## src/rtl/key_debounce.sv

```systemverilog
// Key debouncer: 2-flop synchroniser plus 4-state filter FSM. key_level follows a stable key_in after N+3 edges. No backpressure.
// Optional KEY_DEBOUNCE_LONGPRESS_EN adds a one-shot long_press pulse after LONG_CYCLES in the pressed state.
module key_debounce #(
    parameter int   CNT_W           = 20,
    parameter int   DEBOUNCE_CYCLES = 1_000_000,
    parameter logic IDLE_LEVEL      = 1'b1,
    parameter int   LONG_CYCLES     = 50_000_000
) (
    input  logic clk,
    input  logic rst_n,
    input  logic key_in,
    output logic key_level,
    output logic busy,
    output logic long_press
);

    typedef enum logic [1:0] {
        IDLE       = 2'd0,
        FILT_PRESS = 2'd1,
        ACTIVE     = 2'd2,
        FILT_REL   = 2'd3
    } state_t;

    localparam logic [CNT_W-1:0] CNT_LAST     = CNT_W'(DEBOUNCE_CYCLES - 1);
    localparam logic             ACTIVE_LEVEL = ~IDLE_LEVEL;

    if (DEBOUNCE_CYCLES < 1 || (64'(1) << CNT_W) <= 64'(DEBOUNCE_CYCLES)) begin : g_bad_debounce
        $error("key_debounce: DEBOUNCE_CYCLES must be >= 1 and fit in CNT_W bits");
    end
    if (LONG_CYCLES < 1 || LONG_CYCLES >= (1 << 26)) begin : g_bad_long
        $error("key_debounce: LONG_CYCLES must be in 1 .. 2^26-1");
    end

    state_t           state;
    logic             s1;
    logic             s2;
    logic [CNT_W-1:0] cnt;

    always_ff @(posedge clk or negedge rst_n) begin
        if (!rst_n) begin
            s1 <= IDLE_LEVEL;
            s2 <= IDLE_LEVEL;
        end else begin
            s1 <= key_in;
            s2 <= s1;
        end
    end

    // Any disagreement inside a filter window drops back and restarts from zero later.
    always_ff @(posedge clk or negedge rst_n) begin
        if (!rst_n) begin
            state     <= IDLE;
            cnt       <= '0;
            key_level <= IDLE_LEVEL;
            busy      <= 1'b0;
        end else begin
            case (state)
                IDLE: begin
                    if (s2 != IDLE_LEVEL) begin
                        state <= FILT_PRESS;
                        cnt   <= '0;
                        busy  <= 1'b1;
                    end
                end
                FILT_PRESS: begin
                    if (s2 == IDLE_LEVEL) begin
                        state <= IDLE;
                        cnt   <= '0;
                        busy  <= 1'b0;
                    end else if (cnt == CNT_LAST) begin
                        state     <= ACTIVE;
                        cnt       <= '0;
                        key_level <= ACTIVE_LEVEL;
                        busy      <= 1'b0;
                    end else begin
                        cnt <= cnt + CNT_W'(1);
                    end
                end
                ACTIVE: begin
                    if (s2 == IDLE_LEVEL) begin
                        state <= FILT_REL;
                        cnt   <= '0;
                        busy  <= 1'b1;
                    end
                end
                FILT_REL: begin
                    if (s2 != IDLE_LEVEL) begin
                        state <= ACTIVE;
                        cnt   <= '0;
                        busy  <= 1'b0;
                    end else if (cnt == CNT_LAST) begin
                        state     <= IDLE;
                        cnt       <= '0;
                        key_level <= IDLE_LEVEL;
                        busy      <= 1'b0;
                    end else begin
                        cnt <= cnt + CNT_W'(1);
                    end
                end
                default: begin
                    state     <= IDLE;
                    cnt       <= '0;
                    key_level <= IDLE_LEVEL;
                    busy      <= 1'b0;
                end
            endcase
        end
    end

`ifdef KEY_DEBOUNCE_LONGPRESS_EN
    localparam logic [25:0] LP_FIRE = 26'(LONG_CYCLES - 1);
    localparam logic [25:0] LP_SAT  = 26'(LONG_CYCLES);

    logic [25:0] lp_cnt;
    logic        press_done;

    assign press_done = (state == FILT_PRESS) && (s2 != IDLE_LEVEL) && (cnt == CNT_LAST);

    // Saturating one past the fire point guarantees a single pulse per press;
    // an aborted release keeps the count, so the hold time carries over.
    always_ff @(posedge clk or negedge rst_n) begin
        if (!rst_n) begin
            lp_cnt     <= '0;
            long_press <= 1'b0;
        end else begin
            long_press <= 1'b0;
            if (press_done) begin
                lp_cnt <= '0;
            end else if (state == ACTIVE && lp_cnt != LP_SAT) begin
                lp_cnt     <= lp_cnt + 26'd1;
                long_press <= (lp_cnt == LP_FIRE);
            end
        end
    end
`else
    assign long_press = 1'b0;
`endif

endmodule

```

## config.mk

```make
export PLATFORM = ihp-sg13g2
export DESIGN_NAME = key_debounce
export DESIGN_NICKNAME = d
export VERILOG_FILES = /design/src/rtl/key_debounce.sv
export SDC_FILE = /design/constraint.sdc
export NUM_CORES = 1
export LEC_CHECK = 0
export ABC_AREA = 1
export ABC_CLOCK_PERIOD_IN_PS = 3950
export BUFFER_PORTS_ARGS = -buffer_cell sg13g2_buf_2
export CAP_MARGIN = 5
export CELL_PAD_IN_SITES_DETAIL_PLACEMENT = 0
export CELL_PAD_IN_SITES_GLOBAL_PLACEMENT = 2
export CORE_UTILIZATION = 42
export CTS_CLUSTER_SIZE = 5
export DETAILED_ROUTE_END_ITERATION = 10
export PLACE_DENSITY = 0.9
export SYNTH_ARGS = -nofsm -noshare
export SYNTH_HDL_FRONTEND = slang
export SYNTH_SLANG_ARGS = --single-unit
```

## constraint.sdc

```tcl
create_clock -name clk -period 3.95 [get_ports clk]
set_input_delay 0.395 -clock clk [delete_from_list [all_inputs] [get_ports clk]]
set_output_delay 0.395 -clock clk [all_outputs]
set_load 0.02 [all_outputs]
```

==> results.sh <==
export IMPL_fmax_mhz=535
export IMPL_crit_slowest_cell="nor4_1"
export IMPL_startpoint_type="flip-flop"
export IMPL_drive_gt1_frac=0.0867
export IMPL_worst_r2r_cell_count=10
export IMPL_nWellTaps=0
export IMPL_maxSlewViolCount=0
export IMPL_vias=1034
export IMPL_cts_root_buf="buf_4"
export IMPL_max_stage_delay_ns=0.26
export IMPL_cts_max_path_buffers=2
export IMPL_drc=0
export IMPL_routed_wl_mm=3.34
export IMPL_cts_resized=0
export IMPL_r2r_setup_slack_ns=2.08
export IMPL_final_cell_mix="29 x inv_1, 27 x nand2_1, 26 x dfrbpq_1"
export IMPL_nets=176
export IMPL_numPlacedInstances=166
export IMPL_layout_commonest_cell="inv_1"
export IMPL_endpoint="cnt[18]$_DFFE_PN0P_"
export IMPL_clock_sinks=26
export IMPL_grt_use_total=0.0418
export IMPL_multi_input_area_um2=898
export IMPL_cpMostUsedCell="nor3_2"
export IMPL_synthToLayoutAreaGrowth_pct=6.01
export IMPL_crit_family="simple AND/OR/NAND/NOR gates"
export IMPL_die_h_um=110
export IMPL_synth_cell_types=19
export IMPL_path_clk_slew_ns=0.05
export IMPL_slew_headroom=0.896
export IMPL_cp_depth=10
export IMPL_fin_cells=173
export IMPL_clkLatencyLatePin_ns=0.19
export IMPL_ys_warn_count=1
export IMPL_ys_seq_area_frac=0.541
export IMPL_portBuffers=4
export IMPL_synth_avg_cell_area_um2=14.8
export IMPL_muxShareOfSynthArea=0
export IMPL_drv_fanout=0
export IMPL_regToRegEndpoint="cnt[18]$_DFFE_PN0P_"
export IMPL_ios=6
export IMPL_start_util=0.441
export IMPL_hold_class="flip-flop to flip-flop"
export IMPL_skew_ns=0.00448
export IMPL_place_gp_congestion=0.453
export IMPL_leakagePower_nw=184
export IMPL_crit_path_end_kind="flip-flop"
export IMPL_rsz0062_at_grt="no"
export IMPL_cp_data_arrival_time_ns=1.94
export IMPL_post_route_min_period_ns=1.87
export IMPL_ctsHoldBuffers=0
export IMPL_hold_viol_final=0
export IMPL_grt_pass1_vias=1004
export IMPL_drt_initial_drc_count=55
export IMPL_cts_setup_buffers=0
export IMPL_grt_max_degree=9
export IMPL_area_sequential_um2=1270
export IMPL_grt_pass1_wl_mm=5.59
export IMPL_die_w_um=110
export IMPL_crit_chain="nand2_2 > nor3_2 > nand4_1 > nor3_2 > nand3_1 > nor3_2 > nand3_1 > nor4_1 > a21oi_1 > nor2_1"
export IMPL_powerDensity_nw_per_um2=246
export IMPL_antenna_found_initial=0
export IMPL_syn_inst=159
export IMPL_die_area_um2=12100
export IMPL_synth_seq_cells=26
export IMPL_overflow=0
export IMPL_row_count=19
export IMPL_netlist_area_um2=2360
export IMPL_placeableCoreArea_um2=5340
export IMPL_startpoint="cnt[1]$_DFFE_PN0P_"
export IMPL_antenna_cells=0
export IMPL_nFillCells=335
export IMPL_syn_nets=162
export IMPL_r2r_start="cnt[1]$_DFFE_PN0P_"
export IMPL_cp_num_buf_inv=0
export IMPL_dpl_hpwl_mm=2.53
export IMPL_cts_tree="done"
export IMPL_antenna_left=0
export IMPL_finalCritPeriodShare=0.473
export IMPL_synth_simple_area_share=0.267
export IMPL_required_ns=4.02
export IMPL_synth_comb_area_leader="simple AND/OR/NAND/NOR gates"
export IMPL_cap_violations=0
export IMPL_crit_path_max_fanout=5
export IMPL_wire_per_inst_um=19.3
export IMPL_firstDrtPassIters=4
export IMPL_vdd_drop_max_uv=1420
export IMPL_worst_pin_slew_ns=0.261
export IMPL_h_tree_depth=2
export IMPL_fin_setup_tns_ns=0
export IMPL_status="finished, final reports clean"
export IMPL_setup_worst_path_class="flip-flop to flip-flop"
export IMPL_synth_xor_area_frac=0.00616
export IMPL_finalSetupViolCount=0
export IMPL_synth_compound_gate_area_share=0.109
export IMPL_cts_inserted_buffers=5
export IMPL_vias_per_cell=5.98
cell type report:
type	count	share of cell area
sequential	26	0.510
clock buffer	5	0.0291
clock inverter	2	0.00436
tie	1	0.00291
multi-input combinational	101	0.360
timing repair buffer	11	0.0349
inverter	27	0.0589
stage by stage:
stage / setup slack (ns) / utilization / hold WS (ns) / power (mW) / instance area [um2]
floorplan: 2.42 / - / 0.184 / 0.481 / 2360
global placement: 2.20 / 0.452 / 0.186 / 0.517 / 2410
detailed placement: 2.10 / 0.452 / 0.186 / 0.519 / 2410
CTS: 2.09 / 0.467 / 0.198 / 0.621 / 2500
global route: 1.87 / 0.467 / 0.202 / 0.647 / 2500
finish: 2.08 / 0.467 / 0.198 / 0.615 / 2500
per-layer routing:
metal / routed length [um] / part of all wire / global-route usage
Metal2: 1850 / 0.55 / 0.109
Metal3: 1460 / 0.44 / 0.0642
Metal4: 36 / 0.011 / 0
Metal5: 0 / 0 / 0
sequential cells by signal (all words and copies together), names as in the netlist:
signal and count:
busy 1, cnt 20, key_level 1, s1 1
s2 1, state 2
cell usage after synthesis:
library cell  count  area share
nand4_1           3       0.014
dfrbpq_1         26        0.54
buf_1             4       0.012
nand2_2           1      0.0046
tielo             1      0.0031
nor4_1            3       0.014
nand2b_1          3       0.012
o21ai_1          21       0.081
nand2_1          27       0.083
inv_1            27       0.062
nor3_2            4       0.028
nor3_1            3       0.012
nor2_1           13       0.040
nor2_2            1      0.0046
a21oi_1           6       0.023
nand3_1          13       0.050
nand3b_1          1      0.0054
xnor2_1           1      0.0062
a22oi_1           1      0.0046
report_power, final:
part | switching (mW) | total, mW | internal [mW]
Sequential | 0.0102 | 0.401 | 0.391
Combinational | 0.0829 | 0.111 | 0.0285
Clock | 0.0542 | 0.103 | 0.0483
logic make-up (layout without fill, tap and decap cells):
| logic type | Yosys count | in the layout |
|---|---|---|
| simple gates | 72 | 72 |
| xor+xnor | 1 | 1 |
| flops | 26 | 26 |
| other cells | 1 | 1 |
| compound gates | 28 | 28 |
| buf+inv | 31 | 45 |
worst min path at each step:
stage                  from            to  slack (ns)  cells after the start
2_1_floorplan  s1$_DFF_PN1_  s2$_DFF_PN1_        0.18                      0
3_3_place_gp   s1$_DFF_PN1_  s2$_DFF_PN1_        0.19                      0
3_5_place_dp   s1$_DFF_PN1_  s2$_DFF_PN1_        0.19                      0
4_1_cts        s1$_DFF_PN1_  s2$_DFF_PN1_        0.20                      0
5_1_grt        s1$_DFF_PN1_  s2$_DFF_PN1_        0.20                      0
6_report       s1$_DFF_PN1_  s2$_DFF_PN1_        0.20                      0
(Power assumes the default switching activity.)
